## src/rtl/pc_gen.sv

```systemverilog
// rtl/pc_gen.sv - RV32I fetch program counter with stall, trap/EPC, misaligned-target trap and return-address stack
module pc_gen #(
  parameter int unsigned     XLEN         = 32,
  parameter logic [XLEN-1:0] RESET_VECTOR = 32'h0000_0000,
  parameter logic [XLEN-1:0] TRAP_VECTOR  = 32'h0000_0100,
  parameter int unsigned     RAS_DEPTH    = 4
) (
  input  logic            clk,
  input  logic            reset,
  input  logic            stall,
  input  logic            enl,
  input  logic [XLEN-1:0] load,
  input  logic            trap,
  input  logic            trap_ret,
  input  logic            call,
  input  logic            ret,
  output logic [XLEN-1:0] count,
  output logic [XLEN-1:0] epc,
  output logic            misaligned,
  output logic [XLEN-1:0] ras_top,
  output logic            ras_empty,
  output logic            ras_full
);

  localparam int unsigned PW = $clog2(RAS_DEPTH);
  localparam int unsigned OW = PW + 1;
  localparam logic [OW-1:0] OCC_FULL = OW'(RAS_DEPTH);

  if (RESET_VECTOR[1:0] != 2'b00 || TRAP_VECTOR[1:0] != 2'b00 ||
      RAS_DEPTH < 2 || (RAS_DEPTH & (RAS_DEPTH - 1)) != 0) begin : g_param_check
    $error("pc_gen: vectors must be 4-byte aligned and RAS_DEPTH a power of two >= 2");
  end

  logic [XLEN-1:0] count_q, count_d;
  logic [XLEN-1:0] epc_q, epc_d;
  logic            misaligned_q, misaligned_d;
  logic [XLEN-1:0] ras_q [RAS_DEPTH];
  logic [XLEN-1:0] ras_d [RAS_DEPTH];
  logic [PW-1:0]   ptr_q, ptr_d;
  logic [OW-1:0]   occ_q, occ_d;

  logic [XLEN-1:0] seq_pc;
  logic [PW-1:0]   ptr_inc;
  logic            load_misaligned;
  logic            ras_en;

  assign seq_pc          = count_q + XLEN'(4);
  assign ptr_inc         = ptr_q + PW'(1);
  assign load_misaligned = enl && (load[1:0] != 2'b00);
  // Any redirect that is not an ordinary jump leaves the stack untouched.
  assign ras_en          = !stall && !trap && !trap_ret && !load_misaligned;

  always_comb begin
    count_d      = count_q;
    epc_d        = epc_q;
    misaligned_d = 1'b0;
    if (trap) begin
      count_d = TRAP_VECTOR;
      epc_d   = count_q;
    end else if (trap_ret) begin
      count_d = epc_q;
    end else if (load_misaligned) begin
      count_d      = TRAP_VECTOR;
      epc_d        = count_q;
      misaligned_d = 1'b1;
    end else if (enl) begin
      count_d = load;
    end else if (!stall) begin
      count_d = seq_pc;
    end
  end

  always_comb begin
    ras_d = ras_q;
    ptr_d = ptr_q;
    occ_d = occ_q;
    if (ras_en) begin
      if (call && ret && occ_q != '0) begin
        ras_d[ptr_q] = seq_pc;
      end else if (call) begin
        // When full the write lands on the oldest entry, so occupancy saturates.
        ras_d[ptr_inc] = seq_pc;
        ptr_d          = ptr_inc;
        if (occ_q != OCC_FULL) begin
          occ_d = occ_q + OW'(1);
        end
      end else if (ret && occ_q != '0) begin
        ptr_d = ptr_q - PW'(1);
        occ_d = occ_q - OW'(1);
      end
    end
  end

  always_ff @(posedge clk or negedge reset) begin
    if (!reset) begin
      count_q      <= RESET_VECTOR;
      epc_q        <= '0;
      misaligned_q <= 1'b0;
      ptr_q        <= '0;
      occ_q        <= '0;
      for (int i = 0; i < int'(RAS_DEPTH); i++) begin
        ras_q[i] <= '0;
      end
    end else begin
      count_q      <= count_d;
      epc_q        <= epc_d;
      misaligned_q <= misaligned_d;
      ptr_q        <= ptr_d;
      occ_q        <= occ_d;
      ras_q        <= ras_d;
    end
  end

  assign count      = count_q;
  assign epc        = epc_q;
  assign misaligned = misaligned_q;
  assign ras_empty  = (occ_q == '0);
  assign ras_full   = (occ_q == OCC_FULL);
  assign ras_top    = ras_empty ? '0 : ras_q[ptr_q];

endmodule

```

## config.mk

```make
export PLATFORM = asap7
export DESIGN_NAME = pc_gen
export DESIGN_NICKNAME = d
export VERILOG_FILES = /design/src/rtl/pc_gen.sv
export SDC_FILE = /design/constraint.sdc
export NUM_CORES = 1
export LEC_CHECK = 0
export BUFFER_PORTS_ARGS = -buffer_cell BUFx2_ASAP7_75t_R
export CAP_MARGIN = 20
export CORE_ASPECT_RATIO = 1.5
export CORE_MARGIN = 0.5
export CORE_UTILIZATION = 40
export CORNER = TC
export CTS_BUF_LIST = BUFx16f_ASAP7_75t_R
export DETAILED_ROUTE_END_ITERATION = 8
export PLACE_DENSITY = 0.66
export SYNTH_ARGS = -nofsm -noshare
export SYNTH_HDL_FRONTEND = slang
export SYNTH_SLANG_ARGS = --single-unit
export TNS_END_PERCENT = 20
```

## constraint.sdc

```tcl
# times in ps, capacitances in fF
create_clock -name clk -period 510 [get_ports clk]
set_input_delay 102 -clock clk [delete_from_list [all_inputs] [get_ports clk]]
set_output_delay 102 -clock clk [all_outputs]
set_load 1 [all_outputs]
```

## asap7_excerpts/config.mk

```make
# From asap7/config.mk (excerpt)
# The design's config.mk overrides what is set with ?=.
export DONT_USE_CELLS          = *x1p*_ASAP7* *xp*_ASAP7*
export DONT_USE_CELLS          += SDF* ICG*
export PLACE_DENSITY ?= 0.60
export MIN_ROUTING_LAYER       ?= M2
export MIN_CLK_ROUTING_LAYER   ?= M4
export MAX_ROUTING_LAYER       ?= M7
```

## asap7_excerpts/tech.lef

```lef
# From asap7/lef/asap7_tech_1x_201209.lef (excerpt)
LAYER M1
  TYPE ROUTING ;
  DIRECTION VERTICAL ;
  PITCH 0.036 ;
  WIDTH 0.018 ;
END M1
LAYER M2
  TYPE ROUTING ;
  DIRECTION HORIZONTAL ;
  WIDTH 0.018 ;
  PITCH 0.045 0.036 ;
END M2
LAYER M3
  TYPE ROUTING ;
  DIRECTION VERTICAL ;
  PITCH 0.036 ;
  WIDTH 0.018 ;
END M3
LAYER M4
  TYPE ROUTING ;
  DIRECTION HORIZONTAL ;
  PITCH 0.048 ;
  WIDTH 0.024 ;
END M4
LAYER M5
  TYPE ROUTING ;
  DIRECTION VERTICAL ;
  PITCH 0.048 ;
  WIDTH 0.024 ;
END M5
LAYER M6
  TYPE ROUTING ;
  DIRECTION HORIZONTAL ;
  PITCH 0.064 ;
  WIDTH 0.032 ;
END M6
LAYER M7
  TYPE ROUTING ;
  DIRECTION VERTICAL ;
  PITCH 0.064 ;
  WIDTH 0.032 ;
  TYPE ROUTING ;
  DIRECTION VERTICAL ;
END M7
# From asap7/lef/asap7sc7p5t_28_R_1x_220121a.lef (excerpt)
SITE asap7sc7p5t
  CLASS CORE ;
  SIZE 0.054 BY 0.270 ;
END asap7sc7p5t
```

## asap7_excerpts/setRC.tcl

```tcl
# From asap7/setRC.tcl (excerpt)
# kohm/um and fF/um, for estimates until the routed wires are extracted.
set_layer_rc -layer M2 -resistance 4.62311E-02 -capacitance 1.84542E-01
set_layer_rc -layer M3 -resistance 3.63251E-02 -capacitance 1.53955E-01
set_layer_rc -layer M4 -resistance 2.03083E-02 -capacitance 1.89434E-01
set_layer_rc -layer M5 -resistance 1.93005E-02 -capacitance 1.71593E-01
set_layer_rc -layer M6 -resistance 1.18619E-02 -capacitance 1.76146E-01
set_layer_rc -layer M7 -resistance 1.25311E-02 -capacitance 1.47030E-01
set_wire_rc -signal -resistance 3.23151E-02 -capacitance 1.73323E-01
set_wire_rc -clock -resistance 5.13971E-02 -capacitance 1.44549E-01
```

## asap7_excerpts/cells.lib

```liberty
/* Excerpt of the cell library that the flow read, with its values unchanged. It holds, for a
   selection of cell families, the type with the most instances after synthesis of run 1. It also
   covers part of the worst setup path after synthesis of run 1. Delay tables are given for some
   arcs of that path, cut to the rows and columns near its slews and loads. Of an arc's conditions,
   only those that set its delay on the path are kept. All files have the units and conditions of
   the first. Other cells, attributes and tables are omitted. */
/* asap7/lib/NLDM/asap7sc7p5t_AO_RVT_TT_nldm_211120.lib.gz */
library (asap7sc7p5t_AO_RVT_TT_nldm_211120) {
  delay_model : table_lookup;
  capacitive_load_unit (1,ff);
  leakage_power_unit : "1pW";
  time_unit : "1ps";
  voltage_unit : "1V";
  nom_temperature : 25;
  nom_voltage : 0.7;
  operating_conditions (PVT_0P7V_25C) {
    process : 1;
    temperature : 25;
    voltage : 0.7;
  }
  lu_table_template (delay_template_7x7_x1) {
    variable_1 : input_net_transition;
    variable_2 : total_output_net_capacitance;
  }
  cell (AO211x2_ASAP7_75t_R) {
    area : 0.23328;
    pin (Y) {
      direction : output;
      function : "(A1 * A2) + (B) + (C)";
      timing () {
        related_pin : "C";
        timing_sense : positive_unate;
        timing_type : combinational;
        when : "(A1 * !A2 * !B)";
        cell_fall (delay_template_7x7_x1) {
          index_1 ("20, 40, 80");
          index_2 ("1.44, 2.88");
          values ( \
            "26.8414, 30.2974", \
            "32.0079, 35.5241", \
            "38.9008, 42.4693" \
          );
        }
      }
    }
    pin (A1) {
      direction : input;
      capacitance : 0.904652;
      rise_capacitance : 0.889725;
      fall_capacitance : 0.904652;
    }
    pin (A2) {
      direction : input;
      capacitance : 0.85239;
      rise_capacitance : 0.844793;
      fall_capacitance : 0.85239;
    }
    pin (B) {
      direction : input;
      capacitance : 0.820134;
      rise_capacitance : 0.806436;
      fall_capacitance : 0.820134;
    }
    pin (C) {
      direction : input;
      capacitance : 0.859869;
      rise_capacitance : 0.859869;
      fall_capacitance : 0.858046;
    }
  }
}
/* asap7/lib/NLDM/asap7sc7p5t_INVBUF_RVT_TT_nldm_220122.lib.gz */
library (asap7sc7p5t_INVBUF_RVT_TT_nldm_211120) {
  lu_table_template (delay_template_7x7_x1) {
    variable_1 : input_net_transition;
    variable_2 : total_output_net_capacitance;
  }
  cell (BUFx3_ASAP7_75t_R) {
    area : 0.08748;
    pin (Y) {
      direction : output;
      function : "A";
      timing () {
        related_pin : "A";
        timing_sense : positive_unate;
        timing_type : combinational;
        cell_fall (delay_template_7x7_x1) {
          index_1 ("10, 20, 40, 80");
          index_2 ("5.76, 11.52, 23.04");
          values ( \
            "24.3236, 30.9962, 43.6936", \
            "27.9728, 34.4761, 47.1618", \
            "34.4179, 41.1153, 53.6814", \
            "43.3931, 50.3196, 63.009" \
          );
        }
      }
    }
    pin (A) {
      direction : input;
      capacitance : 0.62959;
      rise_capacitance : 0.62959;
      fall_capacitance : 0.629566;
    }
  }
  cell (INVx1_ASAP7_75t_R) {
    area : 0.04374;
    leakage_power () {
      value : 51.1588;
    }
    pin (Y) {
      direction : output;
      function : "!A";
    }
    pin (A) {
      direction : input;
      capacitance : 0.619928;
      rise_capacitance : 0.619928;
      fall_capacitance : 0.619647;
    }
  }
}
/* asap7/lib/NLDM/asap7sc7p5t_OA_RVT_TT_nldm_211120.lib.gz */
library (asap7sc7p5t_OA_RVT_TT_nldm_211120) {
  lu_table_template (delay_template_7x7_x1) {
    variable_1 : input_net_transition;
    variable_2 : total_output_net_capacitance;
  }
  cell (OA21x2_ASAP7_75t_R) {
    area : 0.10206;
    leakage_power () {
      value : 177.822;
    }
    pin (Y) {
      direction : output;
      function : "(A1 * B) + (A2 * B)";
      timing () {
        related_pin : "B";
        timing_sense : positive_unate;
        timing_type : combinational;
        when : "(A1 * !A2)";
        cell_rise (delay_template_7x7_x1) {
          index_1 ("10, 20");
          index_2 ("1.44, 2.88, 5.76");
          values ( \
            "22.9436, 26.6196, 33.0126", \
            "25.2324, 28.9025, 35.2839" \
          );
        }
      }
    }
    pin (A1) {
      direction : input;
      capacitance : 0.554684;
      rise_capacitance : 0.547145;
      fall_capacitance : 0.554684;
    }
    pin (A2) {
      direction : input;
      capacitance : 0.584891;
      rise_capacitance : 0.583924;
      fall_capacitance : 0.584891;
    }
    pin (B) {
      direction : input;
      capacitance : 0.572654;
      rise_capacitance : 0.572654;
      fall_capacitance : 0.565111;
    }
  }
}
/* asap7/lib/NLDM/asap7sc7p5t_SEQ_RVT_TT_nldm_220123.lib */
library (asap7sc7p5t_SEQ_RVT_TT_nldm_220123) {
  cell (DFFASRHQNx1_ASAP7_75t_R) {
    area : 0.37908;
    leakage_power () {
      value : 288.555;
    }
    pin (QN) {
      direction : output;
      function : "IQN";
    }
    pin (CLK) {
      direction : input;
      capacitance : 0.462899;
      rise_capacitance : 0.462899;
      fall_capacitance : 0.461096;
    }
    pin (D) {
      direction : input;
      capacitance : 0.561679;
      rise_capacitance : 0.561679;
      fall_capacitance : 0.558755;
    }
    pin (RESETN) {
      direction : input;
      capacitance : 0.73979;
      rise_capacitance : 0.73979;
      fall_capacitance : 0.737324;
    }
    pin (SETN) {
      direction : input;
      capacitance : 1.07945;
      rise_capacitance : 1.07724;
      fall_capacitance : 1.07945;
    }
    ff (IQN,IQNN) {
      clear : "!SETN";
      clocked_on : "CLK";
      next_state : "!D";
      preset : "!RESETN";
    }
  }
}
/* asap7/lib/NLDM/asap7sc7p5t_SIMPLE_RVT_TT_nldm_211120.lib.gz */
library (asap7sc7p5t_SIMPLE_RVT_TT_nldm_211120) {
  lu_table_template (delay_template_7x7_x1) {
    variable_1 : input_net_transition;
    variable_2 : total_output_net_capacitance;
  }
  cell (NAND2x1_ASAP7_75t_R) {
    area : 0.08748;
    leakage_power () {
      value : 91.2355;
    }
    pin (Y) {
      direction : output;
      function : "(!A) + (!B)";
      timing () {
        related_pin : "B";
        timing_sense : negative_unate;
        timing_type : combinational;
        cell_rise (delay_template_7x7_x1) {
          index_1 ("10, 20, 40");
          index_2 ("0.72, 1.44, 2.88");
          values ( \
            "10.162, 13.1686, 19.0423", \
            "13.3084, 16.7799, 22.6515", \
            "17.7759, 22.5123, 29.8862" \
          );
        }
      }
    }
    pin (A) {
      direction : input;
      capacitance : 0.990183;
      rise_capacitance : 0.990183;
      fall_capacitance : 0.953971;
    }
    pin (B) {
      direction : input;
      capacitance : 0.990331;
      rise_capacitance : 0.988843;
      fall_capacitance : 0.990331;
    }
  }
  cell (OR2x2_ASAP7_75t_R) {
    area : 0.08748;
    pin (Y) {
      direction : output;
      function : "(A) + (B)";
      timing () {
        related_pin : "B";
        timing_sense : positive_unate;
        timing_type : combinational;
        cell_fall (delay_template_7x7_x1) {
          index_1 ("20, 40");
          index_2 ("1.44, 2.88, 5.76");
          values ( \
            "27.3217, 30.7461, 36.4453", \
            "33.2661, 36.7419, 42.4701" \
          );
        }
      }
    }
    pin (A) {
      direction : input;
      capacitance : 0.506717;
      rise_capacitance : 0.495458;
      fall_capacitance : 0.506717;
    }
    pin (B) {
      direction : input;
      capacitance : 0.520764;
      rise_capacitance : 0.520764;
      fall_capacitance : 0.519559;
    }
  }
  cell (OR4x1_ASAP7_75t_R) {
    area : 0.10206;
    pin (Y) {
      direction : output;
      function : "(A) + (B) + (C) + (D)";
      timing () {
        related_pin : "C";
        timing_sense : positive_unate;
        timing_type : combinational;
        cell_fall (delay_template_7x7_x1) {
          index_1 ("5, 10, 20, 40");
          index_2 ("0.72, 1.44, 2.88, 5.76");
          values ( \
            "35.9731, 40.037, 46.6531, 57.6871", \
            "37.0221, 41.0928, 47.6996, 58.7343", \
            "39.0437, 43.1296, 49.7185, 60.7637", \
            "42.902, 46.9748, 53.553, 64.5761" \
          );
        }
      }
    }
    pin (A) {
      direction : input;
      capacitance : 0.596175;
      rise_capacitance : 0.596175;
      fall_capacitance : 0.592498;
    }
    pin (B) {
      direction : input;
      capacitance : 0.551855;
      rise_capacitance : 0.541074;
      fall_capacitance : 0.551855;
    }
    pin (C) {
      direction : input;
      capacitance : 0.547777;
      rise_capacitance : 0.537029;
      fall_capacitance : 0.547777;
    }
    pin (D) {
      direction : input;
      capacitance : 0.567232;
      rise_capacitance : 0.554792;
      fall_capacitance : 0.567232;
    }
  }
}
```

=== Cells and area after synthesis of run 1, for the excerpt's cell types ===
{| class="wikitable"
|+ Cells by type
! cell !! count !! area (sq um)
|-
| NAND2x1 || 205 || 17.933
|-
| DFFASRHQNx1 || 198 || 75.058
|-
| OA21x2 || 193 || 19.698
|-
| INVx1 || 138 || 6.036
|-
| OR4x1 || 13 || 1.327
|-
| BUFx3 || 8 || 0.700
|-
| OR2x2 || 8 || 0.700
|-
| AO211x2 || 3 || 0.700
|-
| other types (30) || 407 || 42.894
|-
| total || 1173 || 165.046
|}

=== Slew, load and delay along the worst setup path after synthesis of run 1 ===
OpenSTA, ideal clock, no wires.

* Path type: input -> register
* Arrival at the input port: 102.0 ps

{| class="wikitable"
|+ Arc by arc
! cell !! pins !! edges !! input slew (ps) !! load (fF) !! arc delay (ps)
|-
| BUFx2 || A->Y || fall->fall || 0.0 || 5.79 || 25.1
|-
| OR2x2 || B->Y || fall->fall || 23.7 || 1.65 || 28.9
|-
| OR4x1 || C->Y || fall->fall || 12.1 || 2.68 || 47.2
|-
| AO211x2 || C->Y || fall->fall || 27.4 || 0.53 || 26.6
|-
| BUFx2 || A->Y || fall->fall || 7.9 || 7.45 || 30.6
|-
| BUFx3 || A->Y || fall->fall || 29.2 || 9.90 || 35.7
|-
| NAND2x1 || B->Y || fall->rise || 26.8 || 0.57 || 14.0
|-
| OA21x2 || B->Y || rise->rise || 16.9 || 0.56 || 22.3
|}

* Data arrival time: 332.4 ps
* Data required time: 491.1 ps
* Setup slack: 158.7 ps

==> results of run 1 <==
[placed cells by master, fill, tap and decap left out, types with 11 or more instances in the layout]
master         n
XNOR2x2       11
AO221x1       16
NAND2x1      205
OR4x1         13
DFFASRHQNx1  198
OA21x2       193
OR3x1         27
AO21x1        45
BUFx3         17
BUFx16f       17
INVx1        138
TIEHIx1      198
OAI21x1       11
NOR2x1        17
OA211x2       70
AND2x2        45
AND3x1        13
BUFx2        137
[path summary, 6_finish.rpt]
path	endpoint	slack, ps	depth (start not counted)
setup / recovery	ras_top[11]	34	5
hold / removal	epc[3]	51	1
setup reg to reg	ras_q[23]	62	6
hold reg to reg	ras_q[73]	69	2
max in group asynchronous	ras_q[10]	302	2
min in group clk	count[28]	64	3
[per-stage QoR]
| stage | total power, mW | util, % | cell area (um2) |
|---|---|---|---|
| 2_1_floorplan | 1.387 | - | 173.7 |
| 3_3_place_gp | 1.564 | 45.63 | 185.3 |
| 3_5_place_dp | 1.570 | 45.63 | 185.3 |
| 4_1_cts | 2.017 | 47.60 | 193.2 |
| 5_1_grt | 2.081 | 47.60 | 193.2 |
| 6_report | 2.008 | 47.60 | 193.2 |
[metal layers]
| layer | global-route usage (%) | part of all wire, % | up-vias |
|---|---|---|---|
| M1 | - | - | 4317 |
| M2 | 24.66 | 40 | 6772 |
| M3 | 19.79 | 49 | 714 |
| M4 | 2.280 | 8.7 | 65 |
| M5 | 2.105 | 1.9 | 0 |
| M6 | 0 | 0 | 0 |
| M7 | 0 | 0 | - |
[logic make-up (layout without fill, tap and decap cells)]
logic type      Yosys count  in the layout  synth area share, %
other cells               1            198              0.02650
buf+inv                 231            336                7.880
simple gates            345            345                18.81
compound gates          383            383                26.34
xor+xnor                 15             15                1.466
flops                   198            198                45.48
[area by class of cell]
cell class	count	share of cell area (%)
tap	182	2.746
clock inverter	15	1.305
tie	198	4.482
timing repair buffer	166	6.858
sequential	198	38.84
inverter	138	3.124
clock buffer	17	2.822
multi-input combinational	743	39.82
[flip-flops by register name, summed over array words and instances (netlist names)]
register / count
misaligned: 1
occ_q: 3
ras_q: 128
ptr_q: 2
epc: 32
count: 32
[power by group]
group / total (mW) / internal, mW / switching [mW] / leakage [nW]
clock network: 0.449 / 0.245 / 0.204 / 10.5
logic: 0.837 / 0.477 / 0.360 / 90.7
registers: 0.722 / 0.608 / 0.114 / 35.1
total: 2.01 / 1.33 / 0.678 / 136
[worst register-to-register path: cells and delay by family (launching register included)]
kind,cells,stage delay [ps]
AOI/OAI and AO/OA,2,87
buffers and inverters,2,94
DFF,1,65
and+or+nand+nor,2,181
==> results by stage, run 1 <==
Floorplan:
- The die span in y is roughly 26 um.
- After floorplanning, the core was divided into 91 placement rows.
- After floorplanning, the core was sized to cover roughly 410 um2.
- The die covers 455.1 um2.
- Once the floorplan was initialized, standard cells occupied 40.65% of the core.
- The die span in x is around 18 um.
- 139 I/O pins were placed.

Clock network:
- Counting every sink on the clock net gives 198.
- TritonCTS created 17 clock buffers.
- The TritonCTS clock tree is built.
- The post-CTS resize count is 0.
- The root buffer cell chosen for the clock tree is BUFx16f.
- CTS built an H-tree with a depth of 4.
- At the later pin of the worst-skew pair, clock insertion delay measures 65 ps.
- The number of setup buffers added after CTS is 0.
- For this design, the CTS-stage hold fixing added 0 buffers.
- The clock-pin slew on the worst setup and hold paths is 15 ps.
- The clock passes through at most 2 buffers.

Critical path:
- In this run the critical register-to-register path is launched from ptr_q[0].
- The setup path with the least slack is of type flop to output pin.
- The kind of end point of the critical path is an output pin.
- In this run the worst path has a maximum fanout of 132.
- The largest stage delay on the critical path is ~65 ps.
- The largest delay contributor family on the critical path is flip-flops.
- The worst path buffer plus inverter count is 2.
- The largest individual stage delay along the critical path comes from the cell DFFASRHQNx1.
- In this run the worst setup path begins at ptr_q[0].
- The critical path goes through BUFx10 > NAND2x1 > OA211x2 > OA21x2 > BUFx2.
- At the worst endpoint, the arrival time is 374 ps.
- The required time at the worst-slack endpoint is a little over 400 ps.
- STA classifies the critical path startpoint as a flop.

Timing:
- The highest achievable clock rate is 2099 MHz.
- The max-slew headroom at the worst pin is 19.14%.
- Setup violations remaining at the end of the flow were counted as 0.
- The shortest period the worst path allows is 476.5 ps.
- The slew at the pin closest to its max-slew limit is approximately 260 ps.
- Setup repair after global routing left no endpoint under its margin.
- The final period utilization is 93.43%.
- The final count of pins violating max slew came to 0.
- The final-report hold violation count is 0.
- Hold is met by 50.83 ps.
- The worst setup margin is 33.51 ps.
- On the final layout, the worst clock skew is between 8 and 9 ps.
- Summed over all failing endpoints, the final setup total negative slack is 0 ps.

Synth:
- The dominant synthesized flop cell is DFFASRHQNx1.
- The count of different cell masters after synthesis is 38.
- The library cell with the highest instance count after synthesis is NAND2x1.
- The yosys synthesis warning count is 1.
- The mapped netlist covers between 150 and 200 um2.
- The largest total area in the synthesized netlist belongs to DFFASRHQNx1.
- After synthesis, the cell types taking the most area are DFFASRHQNx1, OA21x2, NAND2x1, OA211x2, BUFx2.
- The top cell type by area accounts for 45.48% of the synthesized area.
- The post-synthesis async set-or-reset flop share is 100.0%.
- After synthesis the netlist holds a flip-flop and latch count of 198.
- Dividing the synthesized area by the synthesized cell count gives 0.1407 um2.
- The sequential element share of the synthesized area is 45.48%.
- The commonest cells after synthesis are NAND2x1, DFFASRHQNx1, OA21x2.
- The cell count after synthesis came out at 1173.

Final layout:
- At the end of the flow, the number of nets in the layout was 1502.
- Fill cells in the final layout number 2049.
- The post-layout instance count excluding filler cells is ~1700.
- The multi-input gate area in the final layout is about 77 um2.
- The sequential cell area is 75.06 um2.
- The fraction of layout cells with a size suffix above 1 is between 30% and 40%.
- Compared with the post-synthesis result, the final layout area differs by 17.08%.
- The antenna cell count is 0.

Route:
- The routed design uses 1828 um of M3 wire.
- After detailed routing, the number of vias per cell comes to 7.162.
- The final wirelength is 3701 um.
- Detailed routing inserted a total of around 12000 vias.
- The number of DRC violations after detailed-routing iteration 0 is 316.
- The post-detailed-route DRC marker count is 0.
- The M2 wire length is 1476 um.
- The M4 wire length is 323 um.
- The first detailed-routing pass took 4 iterations.
- Dividing the detail-routed wire length by the instance count gives about 2.2 um.
- The detail route stage leaves a number of antenna-violating nets equal to 0.

Min path:
- The path class of the tightest hold or removal check is input port to asynchronous set/reset pin.

Global routing:
- The first-pass GRT wire length is 5717 um.
- In the global route stage, overall resource usage came out at 9.940%.
- The global route total overflow is 0.
- The number of global-route vias before repair is 10460.
- The largest net degree at the start of global routing is 133.

Place:
- Summed over all nets, the half-perimeter wirelength after detailed placement is 2609 um.
- The placed cell count is 1625.
- The weighted congestion at the end of routability-driven global placement is 0.5498.
- In this run the tool buffered the top-level ports with 138 buffer cells.
- Timing analysis after detailed placement gives a worst setup slack of 106.4 ps.

Power:
- The areal power density over the cells is 10390 nW/um2.
- The leakage power of the design is 136.3 nW.
- IR analysis of the VDD net gives a maximum drop of ~0.005 V.

Flow run:
- Across the run, the number of max-cap violations was 0.

Outcome:
- The run finished with clean final reports.
Power figures use the tool's default switching activity.
==> run 2: changes to the inputs <==
==> constraint.sdc (replaced) <==
# times in ps, capacitances in fF
create_clock -name clk -period 510 [get_ports clk]
set_input_delay 76.5 -clock clk [delete_from_list [all_inputs] [get_ports clk]]
set_output_delay 76.5 -clock clk [all_outputs]
set_load 1 [all_outputs]
==> run 2 against run 1 <==
Non-clock buffer count decreased by 5. First-iteration DRC count decreased by 22%. Sequential power increased by 0.8%. Register-to-register slack improved by 34 ps. Critical path depth unchanged. Critical path type unchanged. Largest power group unchanged. Highest routed layer unchanged.
==> results by stage, run 2 (synthesis results as in run 1) <==
Route:
- The M4 wire length is 326 um (+0.93%).
- The routed length per placed instance is 2.226 um (-0.35%).
- The number of DRC violations after detailed-routing iteration 0 is 248 (-22%).
- The post-detailed-route DRC marker count was 0 (unchanged).
- The total iterations of the first detailed-routing run is 4 (unchanged).
- The post-detailed-route count of antenna-violating nets is 0 (unchanged).
- The M2 wire length was 1446 um (-2.0%).
- The final wirelength is 3677 um (-0.65%).
- Signal routing reaches up to M5.
- The detailed-route via count was 11760 (-0.94%).
- The post-detailed-route via-to-cell ratio is 7.117 (-0.64%).
- The sum of M3 wire segment lengths after detailed routing is 1835 um (+0.38%).

Timing:
- The highest achievable clock rate is 2165 MHz (+3.2%).
- Setup repair after global routing left no endpoint under its margin.
- The final period utilization is 90.57% (-2.9 points).
- The max-slew headroom at the worst pin came to 25.04% (+5.9 points).
- The number of setup violations in the final report is 0 (unchanged).
- The slew at the pin closest to its max-slew limit was 239.9 ps (-18.85 ps).
- The shortest period the worst path allows came to 461.9 ps (-14.60 ps).
- The final-report hold violation count came to 0 (unchanged).
- The final count of pins violating max slew is 0 (unchanged).
- The total negative slack for setup checks is 0 ps (unchanged).
- The final clock skew is 8.761 ps (-0.1426 ps).
- The worst setup margin is 48.11 ps (+14.60 ps).

Critical path:
- The required time at the worst-slack endpoint is 434 ps (+26 ps).
- The depth of the worst register-to-register path is 5 (-1).
- The startpoint of the worst-slack reg-to-reg timing path is ptr_q[1].
- The largest stage delay on the critical path is 100 ps (+35 ps).
- The worst-case register-to-register setup slack was 96 ps (+34 ps).
- The kind of end point of the critical path is an output pin.
- The critical path launch point type is a flop.
- The class of the most critical setup path is flop to output pin.
- Walking the worst path, the cells encountered are INVx1 > BUFx3 > OA211x2 > OA21x2 > BUFx2.
- The largest driver fanout on the critical path is 24 (-82%).
- The data arrival time of the critical path is 385 ps (+11 ps).
- The critical path's slowest cell is DFFASRHQNx1.
- In this run the critical register-to-register path is captured at ras_q[121].

Final layout:
- The number of flip-flops in the largest register is 128 (unchanged).
- In the layout the commonest cells are NAND2x1, DFFASRHQNx1, TIEHIx1.
- The final instance area came to 191.5 um2 (-0.90%).
- The register with the most flip-flops is ras_q.
- The fraction of layout cells with a size suffix above 1 is 36.94% (-0.21 points).
- The post-layout instance count excluding filler cells is 1652 (-0.30%).
- The number of nets in the layout is 1497 (-0.33%).
- The library cell used most frequently in the layout, excluding fill and tap cells, is NAND2x1.
- The antenna cell count is 0 (unchanged).
- The multi-input gate area in the final layout is 76.95 um2 (unchanged).
- The number of fill cells is 2058 (+0.44%).
- The sequential cell area is 75.06 um2 (unchanged).
- The signed area change from the synthesized netlist to the final layout is 16.03%.

Clock network:
- TritonCTS built the clock tree.
- The cell sitting at the root of the clock tree is a BUFx16f.
- The clock-pin slew on the worst setup and hold paths is 14 ps (-2 ps).
- The number of buffers added for setup after CTS is 0 (unchanged).
- The H-tree depth is 4 (unchanged).
- The CTS sink count is 198 (unchanged).
- The number of buffers on the longest clock path is 2 (unchanged).
- The post-CTS resize count is 0 (unchanged).
- The number of buffers inserted during clock tree synthesis is 17 (unchanged).
- The latest clock arrival within the worst-skew pair is 64 ps (about the same).
- The number of buffers inserted for hold repair after clock tree synthesis is 0 (unchanged).

Place:
- The count of input and output buffers is 138 (unchanged).
- The setup slack at placement is 99.33 ps (-7.060 ps).
- The placed cell count came to 1620 (-0.31%).
- The weighted congestion at the end of routability-driven global placement is 0.5388 (-2.0%).
- The detailed placement HPWL was 2560 um (-1.9%).
- The total cell area at the placement stage is 184.7 um2 (-0.30%).

Outcome:
- The flow ran to the end, and the final reports show no timing, DRC or antenna violations.

Power:
- The fraction of power consumed by sequential logic is 36.6% (+0.7 points).
- The combinational cell fraction of total power came to 41.3% (-0.4 points).
- The leakage power of the design is 135.0 nW (-0.93%).
- The proportion of total power due to net switching is 33.51% (-0.27 points).
- The internal cell power is 1.323 mW (-0.54%).
- The post-route total power is 1.989 mW (-0.94%).
- The areal power density over the cells was 10390 nW/um2 (about the same).
- The maximum ir drop on the vdd rail was 0.004785 V (-4.1%).
- The net switching power is 666.7 uW (-1.7%).
- The clock share of power is 22.1% (-0.3 points).

Floorplan:
- The count of standard-cell rows is 91 (unchanged).
- The count of boundary I/O pins is 139 (unchanged).
- The placeable core region was 406.0 um2 (unchanged).
- The die span in x is 17.59 um (unchanged).
- The die span in y is 25.88 um (unchanged).
- The area of the die came to 455.1 um2 (unchanged).
- The initial cell density of the core is 40.65% (unchanged).

Global routing:
- The number of global-route vias before repair is 10480 (+0.19%).
- The largest net degree at the start of global routing came to 129 (-3.0%).
- The global route total overflow is 0 (unchanged).
- The combined global-route utilization of all metal layers was 9.870% (-0.069 points).
- The first-pass GRT wire length came to 5684 um (-0.58%).

Min path:
- The type of the tightest min-delay check is input port to asynchronous set/reset pin.

Flow run:
- The number of max-cap violations came to 0 (unchanged).
## run 2: power groups by stage
stage	clock network (mW)	registers [mW]	logic (mW)
6_report	0.440	0.728	0.822
5_1_grt	0.458	0.737	0.870
4_1_cts	0.444	0.728	0.831
3_5_place_dp	0	0.736	0.828
3_3_place_gp	0	0.735	0.823
2_1_floorplan	0	0.711	0.676
## run 2: per-stage QoR
stage / hold slack (ps) / utilization [%]
floorplan: 55.34 / -
global placement: 69.54 / 45.50
detailed placement: 69.46 / 45.50
CTS: 34.96 / 47.17
global route: 33.76 / 47.17
finish: 33.73 / 47.17
## run 2: per-layer routing
layer	up-vias	track usage, %
M1	4308	-
M2	6693	24.20
M3	695	19.62
M4	61	2.758
M5	0	1.911
M6	0	0
M7	-	0
## run 2: area by class of cell
type / instances / area share, %
clock inverter: 15 / 0.7004
tap: 182 / 2.771
clock buffer: 17 / 2.847
sequential: 198 / 39.19
inverter: 138 / 3.152
timing repair buffer: 161 / 6.631
tie: 198 / 4.522
multi-input combinational: 743 / 40.18
## run 2: worst max-delay path by stage
stage | slack, ps | depth (start not counted) | endpoint | from
after global placement | 97 | 7 | ras_q[81] | enl
after global routing | 26 | 5 | ras_top[21] | ptr_q[1]
after floorplan | 184 | 8 | ras_q[15] | trap_ret
final | 48 | 5 | ras_top[30] | ptr_q[1]
after CTS | 43 | 5 | ras_top[28] | ptr_q[1]
after detailed placement | 99 | 7 | ras_q[81] | enl
## run 2: critical path: cells and delay by family, from the launching register on
family                 cells  cell delay, ps
buffers and inverters      3             141
flip-flops                 1             100
AO/OA/AOI/OAI              2              77
==> run 3: changes to the inputs <==
--- a/config.mk
+++ b/config.mk
@@ -5,9 +5,10 @@
 export SDC_FILE = /design/constraint.sdc
 export NUM_CORES = 1
 export LEC_CHECK = 0
+export ABC_AREA = 1
 export BUFFER_PORTS_ARGS = -buffer_cell BUFx2_ASAP7_75t_R
 export CAP_MARGIN = 20
-export CORE_ASPECT_RATIO = 1.5
+export CORE_ASPECT_RATIO = 0.9
 export CORE_MARGIN = 0.5
 export CORE_UTILIZATION = 40
 export CORNER = TC
==> run 3 against run 2 <==
Die area is 2.5% higher. Total power fell by 6.1%. Synthesized cell count up 6.5%. Fmax is 4.7% higher. First-iteration DRC count is 32% higher.
==> results by stage, run 3 <==
Outcome:
- The run finished with clean final reports.

Synth:
- The synthesized area is 169.8 um2 (+2.9%).
- The number of synthesized register bits is 198 (unchanged).
- The library cell with the highest instance count after synthesis is INVx1.
- The post-synthesis async set-or-reset flop share is 100.0% (unchanged).
- The sequential element share of the synthesized area is 44.22% (-1.3 points).
- After synthesis, the cell types taking the most area are DFFASRHQNx1, NOR2x1, OA21x2, INVx1, NAND2x1.
- The number of cells produced by synthesis was 1249 (+6.5%).
- The commonest cells after synthesis are INVx1, DFFASRHQNx1, NOR2x1.
- The biggest area contributor in the post-synthesis netlist is DFFASRHQNx1.
- The yosys synthesis warning count was 1 (unchanged).
- Among all flip-flop cells after synthesis, the most frequent one is DFFASRHQNx1.
- The count of different cell masters after synthesis is 31 (-18%).
- The portion of synthesized cell area occupied by the leading cell type was 44.22% (-1.3 points).
- The average instance area after synthesis is 0.1359 um2 (-3.4%).

Global routing:
- The largest net degree at the start of global routing is 92 (-29%).
- The number of global-route vias before repair was 10720 (+2.2%).
- The global route total overflow is 0 (unchanged).
- The first-pass GRT wire length is 5842 um (+2.8%).
- The combined global-route utilization of all metal layers is 9.864% (about the same).

Clock network:
- The latest clock arrival within the worst-skew pair was 64 ps (about the same).
- The number of buffers inserted for hold repair after clock tree synthesis is 0 (unchanged).
- The post-CTS resize count is 0 (unchanged).
- The CTS sink count is 198 (unchanged).
- The number of buffers inserted during clock tree synthesis is 17 (unchanged).
- The number of buffers added for setup after CTS is 0 (unchanged).
- The clock-pin slew on the worst setup and hold paths is 15 ps (about the same).
- The root buffer selected by CTS is BUFx16f.
- The TritonCTS clock tree is built.
- The number of buffers on the longest clock path is 2 (unchanged).
- The H-tree depth is 4 (unchanged).

Route:
- The detailed-route via count is 11800 (+0.38%).
- The total iterations of the first detailed-routing run is 4 (unchanged).
- The post-detailed-route count of antenna-violating nets is 0 (unchanged).
- The post-detailed-route DRC marker count was 0 (unchanged).
- The number of DRC violations after detailed-routing iteration 0 was 328 (+32%).
- The routed length per placed instance is 2.185 um (-1.8%).
- The post-detailed-route via-to-cell ratio is 6.902 (-3.0%).
- The final wirelength was 3736 um (+1.6%).

Power:
- The maximum ir drop on the vdd rail was 0.004834 V (+1.0%).
- The leakage power of the design is 136.5 nW (+1.1%).
- The post-route total power is 1.869 mW (-6.1%).
- The areal power density over the cells is 9526 nW/um2 (-8.3%).

Final layout:
- In the layout the commonest cells are INVx1, DFFASRHQNx1, TIEHIx1.
- The number of flip-flops in the largest register is 128 (unchanged).
- The number of nets in the layout is 1593 (+6.4%).
- The most common library cell in the layout ignoring fill and taps is INVx1.
- The antenna cell count is 0 (unchanged).
- The area growth from synthesis to layout is 15.57%.
- Counting flops per register, the top entry is ras_q.
- The fraction of layout cells with a size suffix above 1 is 24.71% (-12 points).
- The post-layout instance count excluding filler cells is 1710 (+3.5%).

Floorplan:
- The initial cell density of the core is 40.33% (-0.33 points).
- The placeable core region is 421.0 um2 (+3.7%).
- The die span in x came to 22.72 um (+29%).
- The count of standard-cell rows was 72 (-21%).
- The die span in y is 20.54 um (-21%).
- The area of the die is 466.7 um2 (+2.5%).
- The count of boundary I/O pins was 139 (unchanged).

Timing:
- The final count of pins violating max slew was 0 (unchanged).
- The number of setup violations in the final report was 0 (unchanged).
- The total negative slack for setup checks is 0 ps (unchanged).
- The highest achievable clock rate came to 2268 MHz (+4.7%).
- The final clock skew came to 7.944 ps (-0.8165 ps).
- The max-slew headroom at the worst pin is 23.37% (-1.7 points).
- The slew at the pin closest to its max-slew limit came to 245.2 ps (+5.330 ps).
- The final period utilization was 86.47% (-4.1 points).
- The smallest hold slack is 22.74 ps (-10.99 ps).
- Setup repair after global routing left no endpoint under its margin.
- The shortest period the worst path allows is 441.0 ps (-20.91 ps).
- The final-report hold violation count was 0 (unchanged).

Critical path:
- The required time at the worst-slack endpoint is 434 ps (about the same).
- The largest driver fanout on the critical path is 20 (-17%).
- The worst setup path is of the flop to output pin kind.
- STA classifies the critical path endpoint as an output pin.
- The data arrival time of the critical path is 364 ps (-21 ps).
- The worst setup path is launched from a flop.

Place:
- The detailed placement HPWL is 2721 um (+6.3%).
- The placed cell count is 1677 (+3.5%).
- The weighted congestion at the end of routability-driven global placement is 0.5776 (+7.2%).
- The count of input and output buffers came to 138 (unchanged).

Min path:
- The path class of the tightest hold or removal check is input port to asynchronous set/reset pin.

Flow run:
- The number of max-cap violations is 0 (unchanged).
[run 3: path summary, 6_finish.rpt]
| path | startpoint | end | slack [ps] | cells past startpoint |
|---|---|---|---|---|
| worst max-delay path | occ_q[0] | ras_top[23] | 69 | 5 |
| worst max register to register | occ_q[0] | ras_q[119] | 136 | 9 |
| worst min register to register | count[1] | ras_q[97] | 55 | 1 |
| max in group asynchronous | reset | count[7] | 368 | 2 |
| min in group clk | load[5] | count[5] | 50 | 4 |
| worst min-delay path | reset | ras_q[88] | 23 | 1 |
[run 3: cells by family after synthesis]
kind of cell,after synthesis,synth area share (%)
AOI/OAI and AO/OA,399,25.64
xor gates and xnor gates,27,2.551
buffers and inverters,288,9.791
DFF,198,44.22
other,1,0.02577
and+or+nand+nor,336,17.78
[run 3: layer usage]
metal  track usage [%]  share of wire, %  wire [um]
M6                   0                 0          0
M4               2.329               9.4        350
M7                   0                 0          0
M2               26.00                42       1560
M3               18.61                47       1758
M5               1.756               1.8         66
[run 3: cell type report]
cell class,count,area [um2]
Inverter,218,9.623
Timing Repair Buffer,158,12.61
Sequential cell,198,75.06
Clock inverter,15,2.522
Multi-Input combinational cell,762,78.06
Tap cell,144,4.199
Fill cell,2189,224.8
Clock buffer,17,5.453
Tie cell,198,8.661
[run 3: stage by stage]
stage / cell area (um2) / setup WS [ps] / utilization, %
2_1_floorplan: 178.4 / 210.9 / -
3_5_place_dp: 187.8 / 95.40 / 44.61
3_3_place_gp: 187.8 / 103.6 / 44.61
5_1_grt: 196.2 / 56.67 / 46.61
6_report: 196.2 / 69.02 / 46.61
4_1_cts: 195.8 / 68.47 / 46.50
[run 3: power breakdown]
| part | total [mW] | leakage, nW | switching, mW | internal (mW) |
|---|---|---|---|---|
| registers | 0.673 | 32.5 | 0.0825 | 0.590 |
| clock network | 0.450 | 10.5 | 0.205 | 0.245 |
| logic | 0.746 | 93.6 | 0.376 | 0.370 |
[run 3: worst max-delay path, cell delays in order (launching register included)]
cell	delay, ps
DFFASRHQNx1	77
AND3x1	50
INVx1	56
BUFx3	56
OA21x2	29
BUFx2	20
